`config.mk`:
```
export PLATFORM = asap7
export DESIGN_NAME = dmem_init_loader
export DESIGN_NICKNAME = d
export VERILOG_FILES = /design/src/rtl/dmem_init_loader.sv
export SDC_FILE = /design/constraint.sdc
export NUM_CORES = 1
export LEC_CHECK = 0
export ABC_AREA = 1
export BUFFER_PORTS_ARGS = -buffer_cell BUFx2_ASAP7_75t_R
export CORE_AREA = 1 1 19.2 19.4
export CORNER = TC
export DETAILED_ROUTE_END_ITERATION = 8
export DIE_AREA = 0 0 20.2 20.4
export GPL_TIMING_DRIVEN = 0
export PLACE_DENSITY = 0.5
export SLEW_MARGIN = 20
export SYNTH_ARGS = -nofsm -noshare
export SYNTH_HDL_FRONTEND = slang
export SYNTH_SLANG_ARGS = --single-unit
```
`constraint.sdc`:
```
# times in ps, capacitances in fF
create_clock -name clk -period 620 [get_ports clk]
set_clock_uncertainty 5 [all_clocks]
set_input_delay 124 -clock clk [delete_from_list [all_inputs] [get_ports clk]]
set_output_delay 124 -clock clk [all_outputs]
set_load 1 [all_outputs]
```
`src/rtl/dmem_init_loader.sv`:
```
// Debug-side data-memory loader: packs a 32-bit word stream into pairs and
// issues each pair as one dual-word store on the data-memory port.
module dmem_init_loader #(
    parameter int ADDR_W = 9,
    parameter int CNT_W  = 8
) (
    input  logic              clk,
    input  logic              rst,
    input  logic              start,
    input  logic [ADDR_W-1:0] base_addr,
    input  logic [CNT_W-1:0]  num_words,
    input  logic              in_valid,
    input  logic [31:0]       in_data,
    output logic              in_ready,
    output logic              mem_write,
    output logic              mem_read,
    output logic [ADDR_W-1:0] mem_addr,
    output logic [31:0]       mem_wd,
    output logic [31:0]       mem_wd2,
    output logic [2:0]        mem_funct3,
    output logic              mem_enable_half,
    output logic              busy,
    output logic              done,
    output logic              err
);

    typedef enum logic [2:0] {
        IDLE,
        COLLECT_LO,
        COLLECT_HI,
        WRITE,
        DONE
    } state_t;

    state_t            state;
    state_t            state_next;
    logic [ADDR_W-1:0] cur_addr;
    logic [CNT_W-1:0]  remaining;
    logic [31:0]       lo;
    logic              err_q;
    logic              zero_done_q;

    logic              start_aligned;
    logic              load_go;
    logic              last_word;

    assign start_aligned = start && (state == IDLE) && (base_addr[2:0] == 3'b000);
    assign load_go       = start_aligned && (num_words != '0);
    assign last_word     = (remaining == CNT_W'(1));

    // NOTE: sequential state uses non-blocking assignments only, so every
    // register samples pre-edge values regardless of statement order.
    always_ff @(posedge clk) begin
        if (rst) begin
            state <= IDLE;
        end else begin
            state <= state_next;
        end
    end

    // NOTE: state_next gets its default first, so no path through the case
    // leaves it unassigned and no latch is inferred.
    always_comb begin
        state_next = state;
        case (state)
            IDLE:       if (load_go) state_next = COLLECT_LO;
            COLLECT_LO: if (in_valid) state_next = last_word ? WRITE : COLLECT_HI;
            COLLECT_HI: if (in_valid) state_next = WRITE;
            WRITE:      state_next = (remaining == '0) ? DONE : COLLECT_LO;
            DONE:       state_next = IDLE;
            default:    state_next = IDLE;
        endcase
    end

    // Handshake and strobes are pure state decodes: no in_valid -> in_ready path.
    assign in_ready        = (state == COLLECT_LO) || (state == COLLECT_HI);
    assign mem_write       = (state == WRITE);
    assign mem_enable_half = (state == WRITE);
    assign busy            = (state == COLLECT_LO) || (state == COLLECT_HI) || (state == WRITE);
    assign done            = (state == DONE) || zero_done_q;
    assign err             = err_q;
    assign mem_read        = 1'b0;
    assign mem_funct3      = 3'b010;

    // Store address/data are loaded on the edge that enters WRITE and then
    // hold until the next pair; mem_wd2 doubles as the hi-word register.
    always_ff @(posedge clk) begin
        if (rst) begin
            cur_addr    <= '0;
            remaining   <= '0;
            lo          <= '0;
            mem_addr    <= '0;
            mem_wd      <= '0;
            mem_wd2     <= '0;
            err_q       <= 1'b0;
            zero_done_q <= 1'b0;
        end else begin
            err_q       <= start && ((state != IDLE) || (base_addr[2:0] != 3'b000));
            zero_done_q <= start_aligned && (num_words == '0);

            case (state)
                IDLE: begin
                    if (load_go) begin
                        cur_addr  <= base_addr;
                        remaining <= num_words;
                    end
                end
                COLLECT_LO: begin
                    if (in_valid) begin
                        lo        <= in_data;
                        remaining <= remaining - CNT_W'(1);
                        if (last_word) begin
                            mem_addr <= cur_addr;
                            mem_wd   <= in_data;
                            mem_wd2  <= '0;
                        end
                    end
                end
                COLLECT_HI: begin
                    if (in_valid) begin
                        remaining <= remaining - CNT_W'(1);
                        mem_addr  <= cur_addr;
                        mem_wd    <= lo;
                        mem_wd2   <= in_data;
                    end
                end
                WRITE: begin
                    cur_addr <= cur_addr + ADDR_W'(8);
                end
                default: begin
                end
            endcase
        end
    end

endmodule

```
==> results of run 1 <==
==> flip-flops by register name, indices dropped and copies added, names as in the netlist <==
register	flops
lo	32
mem_wd2	32
mem_wd	32
cur_addr	9
mem_addr	9
remaining	8
state	3
err	1
zero_done_q	1
==> worst max-delay path, stage by stage (launching register included) <==
cell and delay, ps:
DFFHQNx1 54, BUFx6f 28, INVx1 21, NOR2x1 15
NAND2x1 22, INVx2 26, BUFx2 27, BUFx2 19
==> through the flow <==
step | util (%) | hold WS, ps | cell area [um^2] | cells | power, mW
2_1_floorplan | - | 55.3 | 97.5 | 818 | 0.626
3_3_place_gp | 33.8 | 56.8 | 111 | 1082 | 0.693
3_5_place_dp | 33.8 | 57.2 | 111 | 1082 | 0.693
4_1_cts | 35.5 | 57.7 | 116 | 1112 | 0.965
5_1_grt | 35.5 | 57.4 | 116 | 1112 | 0.990
6_report | 35.5 | 57.1 | 116 | 1112 | 0.956
==> synthesized netlist by cell type <==
library cell,number
AO21x2,1
AO21x1,110
TIEHIx1,1
NAND2x2,2
NAND3x1,3
AND2x2,5
NOR3x1,5
NAND2x1,86
INVx4,1
BUFx3,5
OA211x2,33
AND3x4,1
BUFx6f,9
AOI22x1,1
AND5x1,1
INVx1,133
OR3x1,32
NAND3x2,2
BUFx4f,6
OAI21x1,26
XOR2x2,5
NOR2x1,62
TIELOx1,1
AOI211x1,1
AND3x1,20
DFFHQNx1,127
AOI21x1,85
INVx2,2
BUFx2,45
AND4x1,2
OA21x2,3
==> area by class of cell <==
cell class	instances	area, um^2
fillers	1742	212
multi-input cells	486	48.6
flip-flops and latches	127	37.0
repair buffers	130	9.48
inverters	136	6.02
plain buffers	65	5.73
clock buffers	29	5.39
well taps	134	3.91
tie cells	4	0.175
clock inverters	1	0.0729
==> path summary, 6_finish.rpt <==
path / from / endpoint
worst min-delay path: cur_addr[1] / cur_addr[1]
worst min register to register: cur_addr[1] / cur_addr[1]
worst max register to register: state[0] / remaining[6]
worst max-delay path: state[2] / mem_write
==> kinds of logic after synthesis <==
kind of cell	count (synthesis)	share of synthesized area, %
flops	127	38.0
xor+xnor	5	0.823
other cells	2	0.0898
compound gates	260	27.9
buf+inv	201	12.1
simple gates	221	21.2
==> power breakdown <==
| part | internal, mW | leakage (nW) | switching (mW) |
|---|---|---|---|
| registers | 0.306 | 28.0 | 0.0236 |
| clock network | 0.176 | 7.97 | 0.0983 |
| logic | 0.140 | 74.0 | 0.211 |
| total | 0.623 | 110 | 0.333 |
==> metal layers <==
metal | track usage (%) | routed length, um | vias to the layer above | part of all wire, %
M2 | 16.1 | 1020 | 3804 | 43
M1 | - | - | 2915 | -
M3 | 13.2 | 1070 | 289 | 45
M6 | 0 | 0 | 0 | 0
M4 | 2.50 | 153 | 99 | 6.5
M7 | 0 | 0 | - | 0
M5 | 2.70 | 114 | 0 | 4.8
==> flow_summary.ini, run 1 <==
[finish]
nNetsFinal = 1020
layout-drive-gt1-share_pct = 28.6
final_cell_mix = BUFx2 (178), INVx1 (133), DFFHQNx1 (127)
antenna_cells = 0
final_common_cell = BUFx2
synthToLayoutAreaGrowth_pct = 19.4

[synthesis]
ys_seq_elements = 127
yosysSeqAreaShare_pct = 38.0
synth.top_cell.area_share_pct = 38.0
synth_top_area_cell = DFFHQNx1
syn_avg_cell_area_um2 = 0.119
synth_area_um2 = 97.4
yosys_warnings = 1
synthTopCellsByArea = DFFHQNx1 (38%), AOI21x1 (10%), AO21x1 (9.9%), NAND2x1 (7.7%), INVx1 (6.0%)
synthCells = 816
synth.distinct_cells = 31

[cts]
cts_hold_buf = 0
tritoncts = done
cts.repair.resized = 0
cts-root-buf = BUFx4
clk_pin_slew_ps = 14
htreeDepth = 4
postCtsSetupBuffers = 0
cts_max_path_buffers = 2
cts_inserted_buffers = 17
clock_latency_ps = 85
cts_sinks = 127

[sta]
rsz0062_at_grt = no
max_freq_ghz = 2.35
min_period_ps = 426
setup_violations = 0
fin_crit_sh_pct = 68.6
setup_slack_ps = 194
tns_ps = 0
drv_slew = 0
max-slew-margin-rel_pct = 69.6
hold_viol_final = 0
tightest_slew_ps = 97.2

[pwr]
ir_drop_uv = 2070
power_leakage_nw = 110
powerDensity_nw_per_um2 = 8220

[detailed_routing]
first_pass_iters = 4
avgRoutedWirePerCell_um = 2.12
wl_mm = 2.36
viasPerCell = 6.39
ant_nets = 0
dr.first_iter.drc_count = 119
drc = 0
num_vias = 7107

[worst_setup_path]
cp-start-kind = flop
reg2reg_slack_ps = 315
crit_type = flop to primary output
crit_fanout = 9
r2r_cells = 6
cp-end-kind = primary output
crit_required_ps = 491
arrival_ps = 297

[min_path]
hp-class = flop to flop
min_path_cells = 2

[job]
drv_cap = 0

[global_route]
grtUsageTotal_pct = 7.03
first_global_vias = 6708
grt_pass1_wl_mm = 3.56
grt_overflow = 0
grt_max_degree = 17

[floorplanning]
core_um2 = 328
ios = 136
die-width_um = 20.2
die_y_um = 20.4
die_area_um2 = 412
rows = 67
initial_core_util_pct = 29.7

[placed_design]
dpl.hpwl_mm = 1.77
port_buffers = 130
post-place-ws_ps = 261
routabilityCongestion = 0.532

[status]
status = completed
No activity file was read; power rests on OpenSTA's default activity.
==> run 2: changes to the inputs <==
--- a/config.mk
+++ b/config.mk
@@ -5,14 +5,14 @@
 export SDC_FILE = /design/constraint.sdc
 export NUM_CORES = 1
 export LEC_CHECK = 0
-export ABC_AREA = 1
+export ABC_AREA = 0
 export BUFFER_PORTS_ARGS = -buffer_cell BUFx2_ASAP7_75t_R
-export CORE_AREA = 1 1 19.2 19.4
+export CORE_AREA = 1 1 18 18.2
 export CORNER = TC
 export DETAILED_ROUTE_END_ITERATION = 8
-export DIE_AREA = 0 0 20.2 20.4
+export DIE_AREA = 0 0 19 19.2
 export GPL_TIMING_DRIVEN = 0
-export PLACE_DENSITY = 0.5
+export PLACE_DENSITY = 0.51
 export SLEW_MARGIN = 20
 export SYNTH_ARGS = -nofsm -noshare
 export SYNTH_HDL_FRONTEND = slang
==> constraint.sdc (replaced) <==
# times in ps, capacitances in fF
create_clock -name clk -period 400 [get_ports clk]
set_clock_uncertainty 5 [all_clocks]
set_input_delay 80 -clock clk [delete_from_list [all_inputs] [get_ports clk]]
set_output_delay 80 -clock clk [all_outputs]
set_load 1 [all_outputs]
==> run 2 against run 1 <==
Compared with the run above:
- power up 32%
- hold slack worse by 47 ps
- die area shrank 11%
- non-clock buffer count decreased by 4
- clock-buffer cell count up 1
- highest routed layer unchanged
- sequential power grew 45%
- critical path depth shrank 1
==> flow_summary.ini, run 2 <==
[floorplanning]
die-width_um = 19
initial_core_util_pct = 29.7
rows = 63
core_um2 = 288
ios = 136
die_area_um2 = 365
die_y_um = 19.2

[detailed_routing]
wl_mm = 2.16
dr.first_iter.drc_count = 123
avgRoutedWirePerCell_um = 2.26
viasPerCell = 6.78
ant_nets = 0
drc = 0
first_pass_iters = 4
wl_m2_um = 955
dr_wl_m4_um = 155
dr_wl_m3_um = 971
num_vias = 6478

[cts]
clock_latency_ps = 83
cts_inserted_buffers = 17
tritoncts = done
cts.repair.resized = 0
cts-root-buf = BUFx4
postCtsSetupBuffers = 0
cts_hold_buf = 0
cts_max_path_buffers = 2
htreeDepth = 4
cts_sinks = 127
clk_pin_slew_ps = 14

[global_route]
grt_pass1_wl_mm = 3.31
grt_max_degree = 17
first_global_vias = 6128
grt_overflow = 0
grtUsageTotal_pct = 7.30

[pwr]
internal_power_uw = 904
power_mw = 1.26
p_sw_uw = 358
seq_power_share_pct = 37.9
ir_drop_uv = 3400
clockPowerShare_pct = 34.0
pwr-share-comb_pct = 28.1
switching_share_pct = 28.4
powerDensity_nw_per_um2 = 12100
power_leakage_nw = 104

[finish]
synthToLayoutAreaGrowth_pct = 21.9
nNetsFinal = 871
reg.largest.list = lo: 32 flops, mem_wd2: 32 flops, mem_wd: 32 flops
final_cell_mix = BUFx2 (177), DFFHQNx1 (127), INVx1 (95)
layout-drive-gt1-share_pct = 39.8
final_common_cell = BUFx2
antenna_cells = 0

[synthesis]
yosys_warnings = 1
synth.distinct_cells = 38
synthTopCellsByCount = DFFHQNx1 (127), INVx1 (95), AO21x1 (51), OA211x2 (48), BUFx2 (42)
synth.top_cell.area_share_pct = 43.2
synthTopCellsByArea = DFFHQNx1 (43%), OA211x2 (6.5%), AO32x1 (5.4%), AOI21x1 (5.3%), AO21x1 (5.2%)
synthCells = 668
synthFlopType = DFFHQNx1
ys_seq_elements = 127
synth_area_um2 = 85.7
synthArstFlopShare_pct = 0
synth_top_area_cell = DFFHQNx1
yosysSeqAreaShare_pct = 43.2
yosysMostFrequentCell = DFFHQNx1
syn_avg_cell_area_um2 = 0.128

[placed_design]
routabilityCongestion = 0.528
dpl.hpwl_mm = 1.56
port_buffers = 129
post-place-ws_ps = 77.2

[sta]
hold_viol_final = 0
max-slew-margin-rel_pct = 78.2
tightest_slew_ps = 69.7
setup_violations = 0
tns_ps = 0
setup_slack_ps = 22.4
drv_slew = 0
min_period_ps = 378
fin_crit_sh_pct = 94.4
max_freq_ghz = 2.65
rsz0062_at_grt = no
holdWs_ps = 10.1

[min_path]
hp-class = input port to flop

[worst_setup_path]
arrival_ps = 293
crit_fanout = 11
cpPeakStageDelay_ps = 53
reg2reg_slack_ps = 97
path_cells = BUFx4f > INVx1 > OR3x2 > INVx3 > BUFx2 > BUFx2
crit_required_ps = 315
cp-end-kind = primary output
cpMostUsedCell = BUFx2
worst_path_max_delay_cell = DFFHQNx1
cp-start-kind = flop
crit_type = flop to primary output

[job]
drv_cap = 0

[status]
status = completed
run 2: final timing paths:
check,start,to,depth (start not counted)
worst max-delay path,state[2],mem_write,6
worst min-delay path,start,zero_done_q,2
worst max register to register,remaining[4],mem_wd[27],6
worst min register to register,cur_addr[2],cur_addr[2],2
run 2: final cells by class:
| cell class | count | area [um^2] |
|---|---|---|
| inverter | 97 | 4.29 |
| tap | 126 | 3.67 |
| fill | 1498 | 184 |
| buffer | 62 | 5.37 |
| multi-input combinational | 380 | 38.9 |
| timing repair buffer | 129 | 9.40 |
| tie | 4 | 0.175 |
| clock buffer | 30 | 5.53 |
| sequential | 127 | 37.0 |
| clock inverter | 1 | 0.0729 |
run 2: cells by family after synthesis:
family	count (synthesis)	synth area share (%)
AO/OA/AOI/OAI	199	25.6
XOR/XNOR	2	0.374
buffers and inverters	159	11.3
flip-flops	127	43.2
other	2	0.102
AND/OR/NAND/NOR	179	19.5
run 2: routing by layer:
layer	global-route usage, %	share of wire [%]	vias to the layer above
M4	2.62	7.2	81
M1	-	-	2588
M3	13.9	45	300
M2	17.1	44	3509
M6	0	0	0
M5	2.11	3.8	0
M7	0	0	-
run 2: worst max-delay path, delay by kind of cell (launching register included):
family	cells	cell delay, ps
flip-flops	1	53
AND/OR/NAND/NOR	1	46
buffers and inverters	5	109
run 2: through the flow:
step	instances	util (%)	instance area (um^2)
2_1_floorplan	670	-	85.7
3_3_place_gp	925	34.3	98.8
3_5_place_dp	925	34.3	98.8
4_1_cts	956	36.2	104
5_1_grt	956	36.2	104
6_report	956	36.2	104
run 2: power by group through the flow:
stage,sequential (mW),clock [mW],combinational [mW]
after floorplan,0.488,0,0.290
after global placement,0.490,0,0.355
after detailed placement,0.490,0,0.356
after CTS,0.479,0.437,0.357
after global routing,0.480,0.450,0.375
final,0.478,0.430,0.354
==> run 3: changes to the inputs <==
--- a/config.mk
+++ b/config.mk
@@ -13,6 +13,7 @@
 export DIE_AREA = 0 0 19 19.2
 export GPL_TIMING_DRIVEN = 0
 export PLACE_DENSITY = 0.51
+export RECOVER_POWER = 50
 export SLEW_MARGIN = 20
 export SYNTH_ARGS = -nofsm -noshare
 export SYNTH_HDL_FRONTEND = slang
==> run 3 against run 2 <==
Compared with the run above:
- critical path depth stayed put
- via count is 0.45% lower
- critical endpoint unchanged
- largest power group unchanged
- core utilization is 0.11 points lower
- die area stayed put
- final area is 0.31% lower
- final cell count stayed put
- routed wire length is 0.14% lower
- first-iteration DRC count is 4.1% lower
- register-to-register slack worse by 34 ps
==> flow_summary.ini, run 3 (same netlist as run 2, synthesis figures left out) <==
[status]
status = completed

[worst_setup_path]
path_cells = BUFx4f > INVx1 > OR3x2 > INVx3 > BUFx2 > BUFx2
crit_path_start = state[2]
cpPeakStageDelay_ps = 53
path_buf_inv = 5
worst_path_max_delay_cell = DFFHQNx1
cp-start-kind = flop
crit_type = flop to primary output
cpMostUsedCell = BUFx2
crit_fanout = 11
cp-end-kind = primary output
crit_required_ps = 315
crit-reg2reg-launch = state[0]
critical-path-top-delay-family = buffers and inverters
arrival_ps = 290

[cts]
htreeDepth = 4
clk_pin_slew_ps = 15
cts_hold_buf = 0
cts_inserted_buffers = 17
cts-root-buf = BUFx4
tritoncts = done
postCtsSetupBuffers = 0
cts_sinks = 127
cts.repair.resized = 0
cts_max_path_buffers = 2
clock_latency_ps = 83

[finish]
final_cell_mix = BUFx2 (181), DFFHQNx1 (127), INVx1 (95)
seq_area_um2 = 37.0
nNetsFinal = 871
synthToLayoutAreaGrowth_pct = 21.6
layout-drive-gt1-share_pct = 39.4
nFillCells = 1502
reg.largest.list = lo: 32 flops, mem_wd2: 32 flops, mem_wd: 32 flops
final_common_cell = BUFx2
multi_input_area_um2 = 38.7
antenna_cells = 0

[sta]
fin_crit_sh_pct = 93.7
min_period_ps = 375
setup_slack_ps = 25.3
setup_violations = 0
tightest_slew_ps = 90.8
rsz0062_at_grt = no
tns_ps = 0
max_freq_ghz = 2.67
drv_slew = 0
max-slew-margin-rel_pct = 71.6
hold_viol_final = 0

[global_route]
grtUsageTotal_pct = 7.30
grt_max_degree = 17
grt_overflow = 0
first_global_vias = 6128
grt_pass1_wl_mm = 3.31

[floorplanning]
ios = 136
die_area_um2 = 365
die_y_um = 19.2
initial_core_util_pct = 29.7
core_um2 = 288
rows = 63
die-width_um = 19

[min_path]
hp-class = input port to flop
min_from = start

[detailed_routing]
ant_nets = 0
avgRoutedWirePerCell_um = 2.26
viasPerCell = 6.75
first_pass_iters = 4
num_vias = 6449
drc = 0
dr.first_iter.drc_count = 118
wl_mm = 2.16

[placed_design]
port_buffers = 129
dpl.hpwl_mm = 1.56
post-place-ws_ps = 77.2
routabilityCongestion = 0.528

[job]
drv_cap = 0

[pwr]
power_leakage_nw = 103
powerDensity_nw_per_um2 = 12100
ir_drop_uv = 3340
[run 3: cell count changes in the layout (fill, tap and decap cells not counted)]
cell | previous run | this run
AO21x2 | 1 | 0
NOR2x1 | 38 | 39
NAND3x1 | 0 | 1
AO21x1 | 51 | 52
BUFx2 | 177 | 181
BUFx3 | 11 | 8
NAND3x2 | 1 | 0
NOR2x2 | 1 | 0
BUFx6f | 5 | 4
[run 3: metrics by stage]
stage / instance area, um^2 / cells / utilization (%) / power [mW] / hold slack, ps
after floorplan: 85.7 / 670 / - / 0.777 / 53.8
after global placement: 98.8 / 925 / 34.3 / 0.846 / 55.9
after detailed placement: 98.8 / 925 / 34.3 / 0.846 / 55.4
after CTS: 104 / 956 / 36.2 / 1.27 / 7.06
after global routing: 104 / 956 / 36.1 / 1.30 / 4.46
final: 104 / 956 / 36.1 / 1.26 / 9.64
[run 3: layout make-up]
cell class / instances / share of cell area [%]
Timing Repair Buffer: 129 / 9.03
Tie cell: 4 / 0.168
Sequential cell: 127 / 35.6
Clock inverter: 1 / 0.0700
Buffer: 62 / 5.04
Tap cell: 126 / 3.53
Multi-Input combinational cell: 380 / 37.2
Inverter: 97 / 4.12
Clock buffer: 30 / 5.31
[run 3: worst paths after layout]
kind                                     end  slack (ps)  cells past startpoint
worst max-delay path               mem_write          25                      6
worst min-delay path             zero_done_q          10                      2
worst max register to register  remaining[4]          63                      8
worst min register to register   cur_addr[2]          56                      2
[run 3: where the power goes]
group | switching, mW | internal, mW | leakage, nW
combinational | 0.182 | 0.166 | 66.8
clock | 0.150 | 0.280 | 8.14
sequential | 0.0243 | 0.454 | 27.9
total | 0.356 | 0.900 | 103
[run 3: routing by layer]
layer	GRT usage, %	wire length [um]	up-vias	part of all wire [%]
M1	-	-	2589	-
M2	17.1	950	3483	44
M3	13.9	970	296	45
M4	2.62	156	81	7.2
M5	2.11	83	0	3.8
M6	0	0	0	0
M7	0	0	-	0
[run 3: worst register-to-register path, stage by stage (launching register included)]
cell,delay [ps]
DFFHQNx1,47
BUFx2,36
NAND3x1,58
NOR2x1,50
AO32x1,46
BUFx6f,23
BUFx12f,21
OAI21x1,9
AO32x2,30
